**src/rtl/apb_xfer_sched.sv**
```systemverilog
// Command-to-APB scheduler: four independent SETUP/ACCESS sequencers with a round-robin response arbiter.
// Optional ACCESS-phase timeout is compiled in when the APB_TIMEOUT_EN macro is defined.
module apb_xfer_sched #(
    parameter int ADDR_W      = 32,
    parameter int DATA_W      = 32,
    parameter int TIMEOUT_CYC = 255
) (
    input  logic                clk,
    input  logic                rst,
    input  logic                cmd_valid,
    output logic                cmd_ready,
    input  logic [1:0]          cmd_port,
    input  logic                cmd_write,
    input  logic [ADDR_W-1:0]   cmd_addr,
    input  logic [DATA_W-1:0]   cmd_wdata,
    output logic                rsp_valid,
    input  logic                rsp_ready,
    output logic [1:0]          rsp_port,
    output logic [DATA_W-1:0]   rsp_rdata,
    output logic                rsp_err,
    output logic [3:0]          psel,
    output logic [3:0]          penable,
    output logic [3:0]          pwrite,
    output logic [4*ADDR_W-1:0] paddr,
    output logic [4*DATA_W-1:0] pwdata,
    input  logic [4*DATA_W-1:0] prdata,
    input  logic [3:0]          pready,
    input  logic [3:0]          pslverr
);
    typedef enum logic [1:0] {IDLE, SETUP, ACCESS, DONE} st_e;

    if (TIMEOUT_CYC < 1) begin : g_cfg_check
        $error("TIMEOUT_CYC must be at least 1");
    end

    st_e                 state_q [4];
    logic [DATA_W-1:0]   slot_rdata_q [4];
    logic [3:0]          slot_err_q;
    logic [3:0]          psel_q, penable_q, pwrite_q;
    logic [4*ADDR_W-1:0] paddr_q;
    logic [4*DATA_W-1:0] pwdata_q;
    logic                rsp_valid_q, rsp_err_q;
    logic [1:0]          rsp_port_q, rr_ptr_q;
    logic [DATA_W-1:0]   rsp_rdata_q;

    logic                accept, pop;
    logic [3:0]          tmo, fin, elig, cmp_err;
    logic [DATA_W-1:0]   cmp_rdata [4];
    logic                gnt_found, gnt_err;
    logic [1:0]          gnt_idx, scan;
    logic [DATA_W-1:0]   gnt_rdata;

    assign cmd_ready = (state_q[cmd_port] == IDLE);
    assign accept    = cmd_valid && cmd_ready;
    assign pop       = rsp_valid_q && rsp_ready;

`ifdef APB_TIMEOUT_EN
    localparam int CNT_W = $clog2(TIMEOUT_CYC + 1);
    logic [CNT_W-1:0] cnt_q [4];

    always_ff @(posedge clk) begin
        for (int n = 0; n < 4; n++) begin
            if (rst || state_q[n] == SETUP) begin
                cnt_q[n] <= '0;
            end else if (state_q[n] == ACCESS && !pready[n]) begin
                cnt_q[n] <= cnt_q[n] + CNT_W'(1);
            end
        end
    end

    // The cycle that would bring the count to TIMEOUT_CYC is the last ACCESS cycle.
    always_comb begin
        for (int n = 0; n < 4; n++) begin
            tmo[n] = (state_q[n] == ACCESS) && !pready[n] &&
                     (cnt_q[n] == CNT_W'(TIMEOUT_CYC - 1));
        end
    end
`else
    assign tmo = '0;
`endif

    always_comb begin
        for (int n = 0; n < 4; n++) begin
            fin[n]       = (state_q[n] == ACCESS) && (pready[n] || tmo[n]);
            elig[n]      = (state_q[n] == DONE) || fin[n];
            cmp_err[n]   = tmo[n] || pslverr[n];
            cmp_rdata[n] = (pwrite_q[n] || tmo[n]) ? '0 : prdata[n*DATA_W +: DATA_W];
        end
    end

    // Completing ports are eligible in the same cycle so a response appears one cycle after pready.
    always_comb begin
        gnt_found = 1'b0;
        gnt_idx   = rr_ptr_q;
        scan      = rr_ptr_q;
        for (int k = 0; k < 4; k++) begin
            scan = rr_ptr_q + 2'(k);
            if (!gnt_found && elig[scan]) begin
                gnt_found = 1'b1;
                gnt_idx   = scan;
            end
        end
        gnt_rdata = (state_q[gnt_idx] == DONE) ? slot_rdata_q[gnt_idx] : cmp_rdata[gnt_idx];
        gnt_err   = (state_q[gnt_idx] == DONE) ? slot_err_q[gnt_idx]   : cmp_err[gnt_idx];
    end

    always_ff @(posedge clk) begin
        if (rst) begin
            for (int n = 0; n < 4; n++) begin
                state_q[n] <= IDLE;
            end
            psel_q      <= '0;
            penable_q   <= '0;
            pwrite_q    <= '0;
            paddr_q     <= '0;
            pwdata_q    <= '0;
            rsp_valid_q <= 1'b0;
            rsp_port_q  <= '0;
            rsp_rdata_q <= '0;
            rsp_err_q   <= 1'b0;
            rr_ptr_q    <= '0;
        end else begin
            for (int n = 0; n < 4; n++) begin
                case (state_q[n])
                    IDLE: if (accept && cmd_port == 2'(n)) begin
                        state_q[n]                   <= SETUP;
                        psel_q[n]                    <= 1'b1;
                        pwrite_q[n]                  <= cmd_write;
                        paddr_q[n*ADDR_W +: ADDR_W]  <= cmd_addr;
                        pwdata_q[n*DATA_W +: DATA_W] <= cmd_wdata;
                    end
                    SETUP: begin
                        state_q[n]   <= ACCESS;
                        penable_q[n] <= 1'b1;
                    end
                    ACCESS: if (fin[n]) begin
                        state_q[n]      <= DONE;
                        psel_q[n]       <= 1'b0;
                        penable_q[n]    <= 1'b0;
                        slot_rdata_q[n] <= cmp_rdata[n];
                        slot_err_q[n]   <= cmp_err[n];
                    end
                    default: if (pop && rsp_port_q == 2'(n)) begin
                        state_q[n] <= IDLE;
                    end
                endcase
            end
            // A pop leaves one idle cycle before the next grant is presented.
            if (pop) begin
                rsp_valid_q <= 1'b0;
                rr_ptr_q    <= rsp_port_q + 2'd1;
            end else if (!rsp_valid_q && gnt_found) begin
                rsp_valid_q <= 1'b1;
                rsp_port_q  <= gnt_idx;
                rsp_rdata_q <= gnt_rdata;
                rsp_err_q   <= gnt_err;
            end
        end
    end

    assign psel      = psel_q;
    assign penable   = penable_q;
    assign pwrite    = pwrite_q;
    assign paddr     = paddr_q;
    assign pwdata    = pwdata_q;
    assign rsp_valid = rsp_valid_q;
    assign rsp_port  = rsp_port_q;
    assign rsp_rdata = rsp_rdata_q;
    assign rsp_err   = rsp_err_q;
endmodule

```
**config.mk**
```make
export PLATFORM = asap7
export DESIGN_NAME = apb_xfer_sched
export DESIGN_NICKNAME = d
export VERILOG_FILES = /design/src/rtl/apb_xfer_sched.sv
export SDC_FILE = /design/constraint.sdc
export NUM_CORES = 1
export LEC_CHECK = 0
export BUFFER_PORTS_ARGS = -buffer_cell BUFx2_ASAP7_75t_R
export CAP_MARGIN = 20
export CORE_MARGIN = 1.2
export CORE_UTILIZATION = 60
export CORNER = BC
export CTS_BUF_LIST = BUFx16f_ASAP7_75t_R
export DETAILED_ROUTE_END_ITERATION = 8
export PLACE_DENSITY = 0.86
export SLEW_MARGIN = 20
export SYNTH_ARGS = -nofsm -noshare
export SYNTH_HDL_FRONTEND = slang
export SYNTH_SLANG_ARGS = --single-unit
```
**constraint.sdc**
```tcl
# times in ps, capacitances in fF
create_clock -name clk -period 778 [get_ports clk]
set_clock_uncertainty 10 [all_clocks]
set_input_delay 77.8 -clock clk [delete_from_list [all_inputs] [get_ports clk]]
set_output_delay 77.8 -clock clk [all_outputs]
set_load 2 [all_outputs]
```
# Word-level counts from Yosys, hierarchy flattened

Memory sizes are Yosys's and may differ from the RTL's.
Cells that the tools add are included.

Register bits: 310
Word-level logic and storage cells: 272
Output and inout bits: 305
Memories: 2
Bits in writable memories: 136
Input bits: 207

Memories:

| memory       | depth | width | read ports | clocked after memory_dff | wr ports | RTL line | text |
|---|---|---|---|---|---|---|---|
| slot_rdata_q | 4     | 32    | 1          | 0                        | 4        | 37       | `logic [DATA_W-1:0] slot_rdata_q [4];` |
| state_q      | 4     | 2     | 6          | 0                        | 4        | 36       | `st_e state_q [4];` |

Order comparisons: 6
Reductions and logical operators: 63
Add/subtract/negate cells: 4
Mux-type cells: 122
Bitwise logic cells: 19
Equality and inequality tests: 27

Operators with widths:

| operator            | number |
|---|---|
| $mux 32             | 7 |
| $mux 1              | 81 |
| $bmux 32 s2         | 1 |
| $mux 2              | 19 |
| $eq 2x2->1 const B  | 13 |
| $reduce_and 3->1    | 8 |
| $logic_and 1x1->1   | 18 |
| $reduce_and 2->1    | 9 |
| $ne 2x2->1 const B  | 8 |
| $or 1x1->1          | 16 |
| $pmux 1 s2          | 8 |
| $reduce_bool 2->1   | 8 |
| $lt 2x3->1 const B  | 5 |
| $logic_not 2->1     | 7 |
| $bmux 1 s2          | 6 |
| $eq 2x1->1 const B  | 6 |
| $reduce_or 3->1     | 4 |
| $add 2x1->2 const B | 2 |
| $add 2x2->2 const B | 2 |
| $logic_not 1->1     | 4 |
| $logic_or 1x1->1    | 4 |
| $ge 3x3->1 const B  | 1 |
| $not 2->3           | 1 |
| $not 1->1           | 2 |
| $reduce_or 2->1     | 1 |

# Logic depth before layout (Yosys ltp)

Gate-level depths: netlist of run 1.
An unclocked memory read counts as a cell.

Depth after elaboration: 21
Gate-level depth with buffers: 12
Depth with buffers taken out: 8

# Least setup slack after synthesis of run 1

No wires, ideal clock.

Path type: input port to flip-flop
Start point: input port pready[2]
End point: register rsp_rdata_q[10], in the netlist rsp_rdata[10]
Path buffers: 2
Arrival: 269.9 ps
Stages: 9
Library setup time: 9.2 ps
Path slack: 488.9 ps
Required time: 758.8 ps
Cells stage by stage: OA21x2 -> AO221x1 -> AO32x1 -> BUFx6f -> AND4x1 -> OR4x2 -> BUFx6f -> AO21x1 -> AO32x1

Word-level cells in the longest chain between the ends: 19
Elaborated cells between the ends (all ways): 33
Those cells by class: eq/ne: 1; mux: 19; bitwise: 1; reduce/logical: 10; memory: 2

Ends and longest elaborated chain:

| item                                        | RTL line | text |
|---|---|---|
| start, declared                             | 27       | `input logic [3:0] pready,` |
| $logic_and 1x1->1 (*)                       | 84       | `fin[n] = (state_q[n] == ACCESS) && (pready[n] \|\| tmo[n]);` |
| $logic_or 1x1->1 (*)                        | 85       | `elig[n] = (state_q[n] == DONE) \|\| fin[n];` |
| $bmux 1 s2                                  | 98       | `if (!gnt_found && elig[scan]) begin` |
| $mux 1 (not written as such)                | 98       |  |
| $mux 1                                      | 98       |  |
| $logic_not 1->1                             | 98       |  |
| $logic_and 1x1->1                           | 98       |  |
| $mux 1                                      | 98       |  |
| [2 not listed]                              | n/a      |  |
| $mux 1                                      | 98       |  |
| $logic_not 1->1                             | 98       |  |
| $logic_and 1x1->1                           | 98       |  |
| $mux 2                                      | 98       |  |
| $not 2->3 (not written as such)             | 103      | `gnt_rdata = (state_q[gnt_idx] == DONE) ? slot_rdata_q[gnt_idx] : cmp_rdata[gnt_idx];` |
| $bmux 32 s2                                 | 103      |  |
| $mux 32 (not written as such) (2 in series) | 103      |  |
| $mux 32                                     | 103      |  |
| end signal, assigned                        | 155      | `rsp_rdata_q <= gnt_rdata;` |
| end, declared                               | 44       | `logic [DATA_W-1:0] rsp_rdata_q;` |

Every way passes the cells marked *; elsewhere a longest branch is shown, timed or not. The select of a mux whose other input is x is not followed.
A chain may end at the register's enable or synchronous reset.

==> results.md, run 1 <==
- CP cell instances: INVx4 -> OA21x2 -> OR3x1 -> AO221x2 -> BUFx6f -> BUFx3 -> OA211x2 -> OR3x1 -> AO32x1
- Pins Over Slew Limit: 93
- Largest area contributor in the netlist: DFFHQNx1
- Pre-CTS setup slack: 348 ps
- Synthesized Nets: 2647
- Crit Path Max Fanout: between 100 and 150
- Pin count of the biggest net entering global routing: 180
- Port bufs: around 500
- DRC: 0
- Power Dens Cells: around 7000 nW/um^2
- Crit-path max cell delay: about 65 ps
- Hold depth: 2
- Max-cap violations: 0
- Starting DRT DRC Count: 678
- Final period util: between 50% and 60%
- RSZ-0062 raised after global routing: false
- Crit path kind: reg2reg
- Tot GR Track Use: 16.0%
- WL/cell: approximately 2.9 um
- Leakage: 220 nW
- Mapped cell area: roughly 290 um^2
- Sink Count: between 400 and 500
- CTS clk-pin slew, worst paths: roughly 16 ps
- Hold Path Sink: slot_err_q[1]$_DFFE_PP_
- Bufs and invs on worst path: 3
- First-pass GRT wire length: 12.5 mm
- Hold Startpoint: pslverr[1]
- Setup ws final: 345 ps
- Worst vdd ir: roughly 5400 uV
- Via count: 24400
- Final Hold Vio Count: 0
- R2R Path Start: state_q[0][0]$_SDFFCE_PP0P_
- Yosys warns: 1
- Placed standard-cell area: between 300 and 400 um^2
- Layout net count: 2985
- TritonRoute pass-1 iters: 5
- Area contributors post-synth: DFFHQNx1, OA211x2, AO21x1
- Max_slew headroom: -16.7%
- Post-Syn Area per Cell: roughly 0.12 um^2
- Sequential fraction of the synthesis area: ~44%
- Core Rows: 81
- Die width: ~25 um
- I/O pins: a little over 500
- Hold-fix buffers at CTS: 0
- Mapped Cells: 2440
- Reg2reg end: rsp_rdata[25]$_SDFFE_PP0P_
- Die Span Y: roughly 25 um
- CTS tree: built
- CP Launch Point: state_q[0][0]$_SDFFCE_PP0P_
- Final setup TNS: 0 ps
- Antenna fix cells: 0
- Failing checks: max-slew violations
- Placed Cells incl. Taps: 2915
- Final WL: 8.47 mm
- R2R setup slack: approximately 340 ps
- Starting Density: between 60% and 70%
- Most frequent CP cell: OR3x1
- Vias in the first global route: approximately 22000
- Post-cts sizing count: 0
- Routability cong.: 0.585
- Fmax: 2310 MHz
- #FFs+latches synth: ~450
- Netlist cell types: 33
- Final Non-Filler Cells: 2955
- Tmin final: between 400 and 500 ps
- Die area: around 600 um^2
- Share of post-route cells with drive strength above 1: a little under two fifths
- Largest delay share family, worst path: compound AO/OA/AOI/OAI gates
- Startpoint types: flip-flop
- Hold WC Path Type: in2reg
- CTS root buf: BUFx16f
- Worst-Skew Late Latency: 60 ps
- Final ANT Viol Nets: 0
- Tot Pwr: 0.00233 W
- # H-tree levels: 1
- Postcts setup bufs: 0
- CP Capture Type: flip-flop
- CTS Buf Count: 23
- Slew @ Worst Pin: about 370 ps
- Status: complete, but fails checks
- Req. time, crit path: between 800 and 900 ps
- HPWL after DPL: around 5.6 mm
- Core area: ~480 um^2
- Final setup viols: 0
- Area grow syn2layout: 12.2%
- Worst Reg-to-Reg Cells: 9
- Fin area: about 330 um^2
- Grt ovf: 0
- Top-area cell type share of the netlist area: ~44%
- Slowest CP cell: BUFx3
- Crit path DAT: 478 ps
- Routed vias/inst: 8.24
- Max clock buf depth: 3
[cell families (layout without fill, tap and decap cells)]
family / count (synthesis) / after routing / synth area share (%)
compound gates: 697 / 697 / 24.7
buf+inv: 667 / 1020 / 12.4
simple gates: 629 / 629 / 18.8
flops: 446 / 446 / 44.1
xor+xnor: 1 / 1 / 0.0544
[how the worst max path moves through the flow]
stage / end / slack (ps) / depth (start not counted)
finish: rsp_rdata[25]$_SDFFE_PP0P_ / 345 / 9
global route: rsp_rdata[25]$_SDFFE_PP0P_ / 342 / 9
CTS: rsp_err$_SDFFE_PP0P_ / 374 / 9
detailed placement: rsp_rdata[27]$_SDFFE_PP0P_ / 348 / 9
global placement: rsp_err$_SDFFE_PP0P_ / 356 / 9
floorplan: rsp_rdata[10]$_SDFFE_PP0P_ / 489 / 9
[routing by layer]
layer  global-route usage, %  wire, um  part of all wire (%)
M5                      4.72       422                   5.0
M6                     0.261        16                  0.19
M4                      8.50      1600                    19
M2                      34.0      2540                    30
M7                         0         0                     0
M3                      31.1      3890                    46
[stage by stage]
stage | util [%] | hold slack, ps
finish | 68.5 | 22.9
global placement | 66.6 | 31.2
floorplan | - | 29.1
CTS | 68.5 | 18.6
detailed placement | 66.6 | 31.0
global route | 68.5 | 18.6
[power by group]
part           switching [W]  leakage (nW)  internal (W)  total, W
combinational       0.000282           139      0.000299  0.000581
sequential         0.0000639          72.5       0.00108   0.00115
clock               0.000311          8.50      0.000290  0.000602
total               0.000657           220       0.00167   0.00233
[layout make-up]
class / instances / area, um^2
well taps: 162 / 4.72
repair buffers: 527 / 38.8
flip-flops and latches: 446 / 130
fillers: 2479 / 152
clock buffers: 24 / 7.70
multi-input cells: 1327 / 128
inverters: 453 / 20.0
clock inverters: 16 / 1.06
[cells in the mapped netlist]
cell        n
OA21x2     18
INVx1     448
AND3x1    274
OA211x2   333
BUFx3      13
OR5x1       3
AOI22x1     1
AND4x1      3
OR2x2     131
OR3x1     104
OAI21x1     2
XOR2x2      1
AO21x1    298
AO221x1     3
AO22x1      1
AND2x2     11
NOR2x1     17
DFFHQNx1  446
AND5x1      1
AO32x1     35
OR4x1       5
INVx4       1
AOI21x1     1
OAI22x1     1
INVx2       4
BUFx6f      8
AOI211x1    3
OR4x2       1
NAND2x1    78
BUFx2     190
AOI221x1    1
AND4x2      1
BUFx4f      3
[cell usage in the layout, fill, tap and decap left out, types with 2 or more instances in the layout]
master    synthesis  layout
BUFx2           190     511
INVx1           448     450
DFFHQNx1        446     446
OA211x2         333     333
AO21x1          298     298
AND3x1          274     274
OR2x2           131     131
OR3x1           104     104
NAND2x1          78      76
AO32x1           35      35
BUFx16f           0      24
OA21x2           18      18
NOR2x1           17      17
BUFx3            13      14
INVx2             4      12
AND2x2           11      11
OR4x1             5       5
AND4x1            3       3
INVx3             0       3
AOI211x1          3       3
OR5x1             3       3
NAND2x2           0       2
OAI21x1           2       2
AO221x1           3       2
INVx5             0       2
BUFx6f            8       2
[state kept, by name, summed over array words and instances (netlist names), 8 cells and up]
name / flops
paddr: 128
state_q: 8
slot_rdata_q: 128
rsp_rdata: 32
pwdata: 128
No activity file was read; power rests on OpenSTA's default activity.
==> run 2: changes to the inputs <==
--- a/config.mk
+++ b/config.mk
@@ -8,11 +8,11 @@
 export BUFFER_PORTS_ARGS = -buffer_cell BUFx2_ASAP7_75t_R
 export CAP_MARGIN = 20
 export CORE_MARGIN = 1.2
-export CORE_UTILIZATION = 60
+export CORE_UTILIZATION = 56
 export CORNER = BC
 export CTS_BUF_LIST = BUFx16f_ASAP7_75t_R
 export DETAILED_ROUTE_END_ITERATION = 8
-export PLACE_DENSITY = 0.86
+export PLACE_DENSITY = 0.81
 export SLEW_MARGIN = 20
 export SYNTH_ARGS = -nofsm -noshare
 export SYNTH_HDL_FRONTEND = slang
==> constraint.sdc (replaced) <==
# times in ps, capacitances in fF
create_clock -name clk -period 440 [get_ports clk]
set_clock_uncertainty 10 [all_clocks]
set_input_delay 44 -clock clk [delete_from_list [all_inputs] [get_ports clk]]
set_output_delay 44 -clock clk [all_outputs]
set_load 2 [all_outputs]
==> run 2 against run 1 <==
Worst hold slack lost 19 ps. Critical endpoint is now rsp_rdata[29]$_SDFFE_PP0P_. Critical path depth fell by 1. Clock-buffer cell count down 1. Design area rose by 4.9%. Total power rose by 78%. The run now ends clean. Core utilization is 1.7 points lower. Setup slack worse by 310 ps. Fmax rose by 6.3%. Register-to-register slack worse by 310 ps.
==> results.md, run 2 (synthesized netlist as in run 1, its figures left out) <==
- Grt ovf: 0
- Post-cts sizing count: 0
- Worst Reg-to-Reg Cells: 8
- Commonest cells after routing, fill and taps aside: BUFx2, INVx1, DFFHQNx1, OA211x2, AO21x1
- Final Hold Vio Count: 0
- Final WL: around 8.7 mm
- Die Span Y: between 20 and 30 um
- Final setup viols: 0
- Vias in the first global route: roughly 23000
- Logic gate share of total power: roughly 26%
- Final setup TNS: 0 ps
- Power Dens Cells: ~12000 nW/um^2
- CP cell instances: INVx2 -> OA21x2 -> OR3x1 -> AO221x2 -> BUFx6f -> OA211x2 -> OR3x1 -> AO32x1
- Area of the multi-input gates: 128 um^2
- Pin count of the biggest net entering global routing: ~130
- RSZ-0062 raised after global routing: false
- Core Rows: 84
- Hold WC Path Type: in2reg
- Routability cong.: 0.600
- Fmax: between 2000 and 2500 MHz
- Commonest non-fill, non-tap cell in the layout: BUFx2
- Seq pwr share: between 40% and 50%
- CP Capture Type: flip-flop
- # H-tree levels: 1
- Status: finished, final reports clean
- Switching share of total power: between 20 and 30%
- Crit path DAT: approximately 450 ps
- Crit-path max cell delay: between 60 and 70 ps
- Worst-Skew Late Latency: 62 ps
- Int Power: between 0.002 and 0.003 W
- Clock share of power: roughly 26%
- Leakage: approximately 230 nW
- Antenna fix cells: 0
- Fill cells: approximately 2600
- First-pass GRT wire length: roughly 13 mm
- Sink Count: approximately 450
- Sw power: 0.00118 W
- CTS tree: built
- CTS Buf Count: 23
- CTS clk-pin slew, worst paths: between 15 and 20 ps
- Via count: around 26000
- Routed vias/inst: 8.05
- Max clock buf depth: 3
- Pins Over Slew Limit: 0
- Starting DRT DRC Count: ~680
- Tmin final: approximately 400 ps
- Starting Density: roughly 57%
- Crit path kind: reg2reg
- Area grow syn2layout: 17.7%
- Crit Path Max Fanout: 120
- Slowest CP cell: OA211x2
- Worst vdd ir: around 4400 uV
- I/O pins: 512
- Core Util, Final: roughly two thirds
- Placed Cells incl. Taps: approximately 3000
- Share of post-route cells with drive strength above 1: between 40% and 50%
- DRC: 0
- Final ANT Viol Nets: 0
- Final period util: just over 90%
- HPWL after DPL: roughly 5.6 mm
- Tot GR Track Use: about 15%
- TritonRoute pass-1 iters: 4
- Req. time, crit path: between 400 and 500 ps
- CTS root buf: BUFx16f
- Max-cap violations: 0
- Layout net count: approximately 3200
- R2R setup slack: between 30 and 40 ps
- Core area: 519 um^2
- Reg area: roughly 130 um^2
- Slew @ Worst Pin: 303 ps
- Die width: 25.3 um
- Final Non-Filler Cells: around 3200
- Most frequent CP cell: OR3x1
- Hold depth: 2
- Startpoint types: flip-flop
- Max_slew headroom: ~5.4%
- Die area: between 600 and 700 um^2
- Port bufs: around 500
- WL/cell: approximately 2.7 um
## run 2: cell count changes in the layout (fill, tap and decap cells not counted), sizes merged
cell     previous run  this run
CKINVDC             0         1
INV               469       470
BUF               551       762
## run 2: timing repair
item,4_1_cts,5_1_grt
setup buffers,0,0
hold buffers,202,0
endpoints found under the hold margin,264,0
## run 2: per-stage QoR
stage	hold WS (ps)	worst slack (ps)	power (W)	cell area (um^2)
floorplan	29.1	163	0.00287	295
global placement	31.4	93.2	0.00307	323
detailed placement	31.4	88.5	0.00308	323
CTS	1.35	89.2	0.00413	347
global route	3.78	66.6	0.00423	347
finish	3.93	32.5	0.00415	347
## run 2: worst paths after layout
path,startpoint,end
worst min register to register,penable[0]$_SDFFE_PP0P_,penable[0]$_SDFFE_PP0P_
worst min-delay path,rst,penable[0]$_SDFFE_PP0P_
worst max register to register,state_q[1][1]$_SDFFCE_PP0P_,rsp_rdata[29]$_SDFFE_PP0P_
worst max-delay path,state_q[1][1]$_SDFFCE_PP0P_,rsp_rdata[29]$_SDFFE_PP0P_
## run 2: critical path: cells and delay by family, from the launching register on
kind | cells | cell delay, ps
buffers and inverters | 2 | 41
AOI/OAI and AO/OA | 4 | 148
and+or+nand+nor | 2 | 46
DFF | 1 | 64
## run 2: final cells by class
cell class              instances  area share [%]
well taps                     168            1.41
clock inverters                18           0.429
clock buffers                  23            2.13
flip-flops and latches        446            37.5
multi-input cells            1327            37.0
inverters                     453            5.76
repair buffers                739            15.8
## run 2: power by group through the flow
stage	Combinational [W]	Sequential (W)	Clock, W
floorplan	0.000810	0.00207	0
global placement	0.000989	0.00208	0
detailed placement	0.00100	0.00208	0
CTS	0.00105	0.00203	0.00105
global route	0.00110	0.00204	0.00109
finish	0.00107	0.00203	0.00106
## run 2: layer usage
layer  track usage [%]  wire [um]
M3                30.6       3990
M5                4.57        445
M4                7.31       1570
M7                   0          0
M6                   0          6
M2                33.3       2670
==> run 3: changes to the inputs <==
--- a/config.mk
+++ b/config.mk
@@ -12,8 +12,9 @@
 export CORNER = BC
 export CTS_BUF_LIST = BUFx16f_ASAP7_75t_R
 export DETAILED_ROUTE_END_ITERATION = 8
-export PLACE_DENSITY = 0.81
+export PLACE_DENSITY = 0.83
 export SLEW_MARGIN = 20
 export SYNTH_ARGS = -nofsm -noshare
 export SYNTH_HDL_FRONTEND = slang
 export SYNTH_SLANG_ARGS = --single-unit
+export TNS_END_PERCENT = 50
==> constraint.sdc (replaced) <==
# times in ps, capacitances in fF
create_clock -name clk -period 440 [get_ports clk]
set_clock_uncertainty 10 [all_clocks]
set_input_delay 44 -clock clk [delete_from_list [all_inputs] [get_ports clk]]
set_output_delay 44 -clock clk [all_outputs]
set_load 5 [all_outputs]
==> run 3 against run 2 <==
Critical path depth stayed put. Sequential power barely moved. Register-to-register slack better by 45 ps. Global-route usage hardly changed. Clock-buffer cell count increased by 5. Via count is 1.3% higher. Total power up 4.5%. Largest cell class unchanged. Largest power group unchanged.
==> results.md, run 3 (synthesized netlist as in run 1, its figures left out) <==
- Status: finished, final reports clean
- CTS Buf Count: 24
- Most frequent CP cell: OR3x1
- Starting DRT DRC Count: ~640
- Crit path depth: 8
- Slowest CP cell: DFFHQNx1
- CTS clk-pin slew, worst paths: approximately 21 ps
- Crit path kind: reg2reg
- M3 WL: approximately 4.0 mm
- Hold Path Sink: slot_rdata_q[1][27]$_DFFE_PP_
- Pre-CTS setup slack: a little under 90 ps
- Fill cells: ~2500
- Final Hold Vio Count: 0
- Commonest non-fill, non-tap cell in the layout: BUFx2
- Die area: ~640 um^2
- CTS root buf: BUFx16f
- Bufs and invs on worst path: 2
- I/O pins: 512
- Pin count of the biggest net entering global routing: 121
- Worst Reg-to-Reg Cells: 8
- Final period util: between 80% and 90%
- Tmin final: ~360 ps
- Hold WC Path Type: in2reg
- Grt ovf: 0
- Setup ws final: ~78 ps
- Final setup TNS: 0 ps
- CP cell instances: INVx2 -> OA21x2 -> OR3x1 -> AO221x2 -> BUFx6f -> OA211x2 -> OR3x1 -> AO32x1
- M2 Wirelength: 2.67 mm
- Commonest cells after routing, fill and taps aside: BUFx2, INVx1, DFFHQNx1, OA211x2, AO21x1
- Die Span Y: 25.3 um
- Hold depth: 4
- Final WL: between 8 and 9 mm
- Worst vdd ir: between 4000 and 5000 uV
- Via count: 25900
- Vias in the first global route: approximately 23000
- CP Capture Type: flip-flop
- Area grow syn2layout: 18.5%
- Routability cong.: around 0.6
- Fmax: between 2000 and 3000 MHz
- Startpoint types: flip-flop
- DRC: 0
- Power Dens Cells: 12400 nW/um^2
- Max_slew headroom: ~21%
- Crit-path max cell delay: approximately 64 ps
- WL/cell: 2.75 um
- TritonRoute pass-1 iters: 6
- Share of post-route cells with drive strength above 1: approximately 43%
- RSZ-0062 raised after global routing: false
- R2R Path Start: state_q[1][1]$_SDFFCE_PP0P_
- HPWL after DPL: approximately 5.7 mm
- Routed vias/inst: ~8
- Crit path DAT: just over 400 ps
- Reg2reg end: rsp_rdata[15]$_SDFFE_PP0P_
- WL M4: about 1.6 mm
- Crit Path Max Fanout: slightly below 80
- Final setup viols: 0
- Sink Count: around 450
- Largest delay share family, worst path: compound AO/OA/AOI/OAI gates
- Final ANT Viol Nets: 0
- # H-tree levels: 1
- Worst-Skew Late Latency: 62 ps
- First-pass GRT wire length: 12.8 mm
- Core area: roughly 520 um^2
- CTS tree: built
- R2R setup slack: slightly below 80 ps
- Pins Over Slew Limit: 0
- Starting Density: between 50% and 60%
- Die width: about 25 um
- Core Rows: 84
- Tot GR Track Use: around 16%
- Hold Startpoint: prdata[59]
- Antenna fix cells: 0
- Max-cap violations: 0
- Req. time, crit path: between 400 and 500 ps
- Port bufs: approximately 510
- Slew @ Worst Pin: approximately 250 ps
- Layout net count: 3204
- Leakage: 233 nW
- Max clock buf depth: 3
[run 3: worst max path at each step]
stage | slack (ps) | endpoint | start
after detailed placement | 88 | rsp_rdata[20]$_SDFFE_PP0P_ | state_q[1][1]$_SDFFCE_PP0P_
after CTS | 91 | rsp_rdata[20]$_SDFFE_PP0P_ | state_q[1][1]$_SDFFCE_PP0P_
after global placement | 91 | rsp_rdata[17]$_SDFFE_PP0P_ | state_q[1][1]$_SDFFCE_PP0P_
after floorplan | 163 | rsp_rdata[10]$_SDFFE_PP0P_ | state_q[2][1]$_SDFFCE_PP0P_
final | 78 | rsp_rdata[15]$_SDFFE_PP0P_ | state_q[1][1]$_SDFFCE_PP0P_
after global routing | 78 | rsp_rdata[27]$_SDFFE_PP0P_ | state_q[1][1]$_SDFFCE_PP0P_
[run 3: per-stage QoR]
| stage | total power, W | util, % | hold slack [ps] | cells | instance area, um^2 |
|---|---|---|---|---|---|
| floorplan | 0.00295 | - | 29.1 | 2440 | 295 |
| CTS | 0.00432 | 67.2 | 0.00251 | 3181 | 349 |
| finish | 0.00433 | 67.2 | 3.11 | 3183 | 349 |
| detailed placement | 0.00315 | 62.3 | 30.8 | 2935 | 324 |
| global placement | 0.00314 | 62.3 | 30.9 | 2935 | 324 |
| global route | 0.00442 | 67.2 | 1.52 | 3183 | 349 |
[run 3: cell type report]
cell class,instances,area (um^2),area share [%]
tap,168,4.90,1.40
clock buffer,28,8.98,2.57
multi-input combinational,1327,128,36.8
timing repair buffer,745,55.4,15.9
inverter,453,20.0,5.72
clock inverter,16,1.41,0.405
sequential,446,130,37.3
[run 3: report_power, final]
part / internal [W] / switching, W / leakage (nW)
registers: 0.00191 / 0.000116 / 72.5
logic: 0.000552 / 0.000581 / 151
clock network: 0.000598 / 0.000572 / 9.95
total: 0.00307 / 0.00127 / 233
[run 3: tightest hold or removal path, cell delays in order]
cell and delay [ps]:
BUFx2 10, BUFx2 13, AND3x1 11, AO21x1 12
[run 3: timing repair]
item                                   4_1_cts  5_1_grt
hold buffers                               202        1
resized for setup                            0        0
setup buffers                                0        0
endpoints found under the hold margin      264        1
[run 3: metal layers]
layer	track usage, %	up-vias	part of all wire [%]
M6	0	0	0.14
M3	30.8	2682	46
M1	-	9307	-
M7	0	-	0
M2	33.1	13500	30
M4	7.91	406	19
M5	4.21	10	4.6
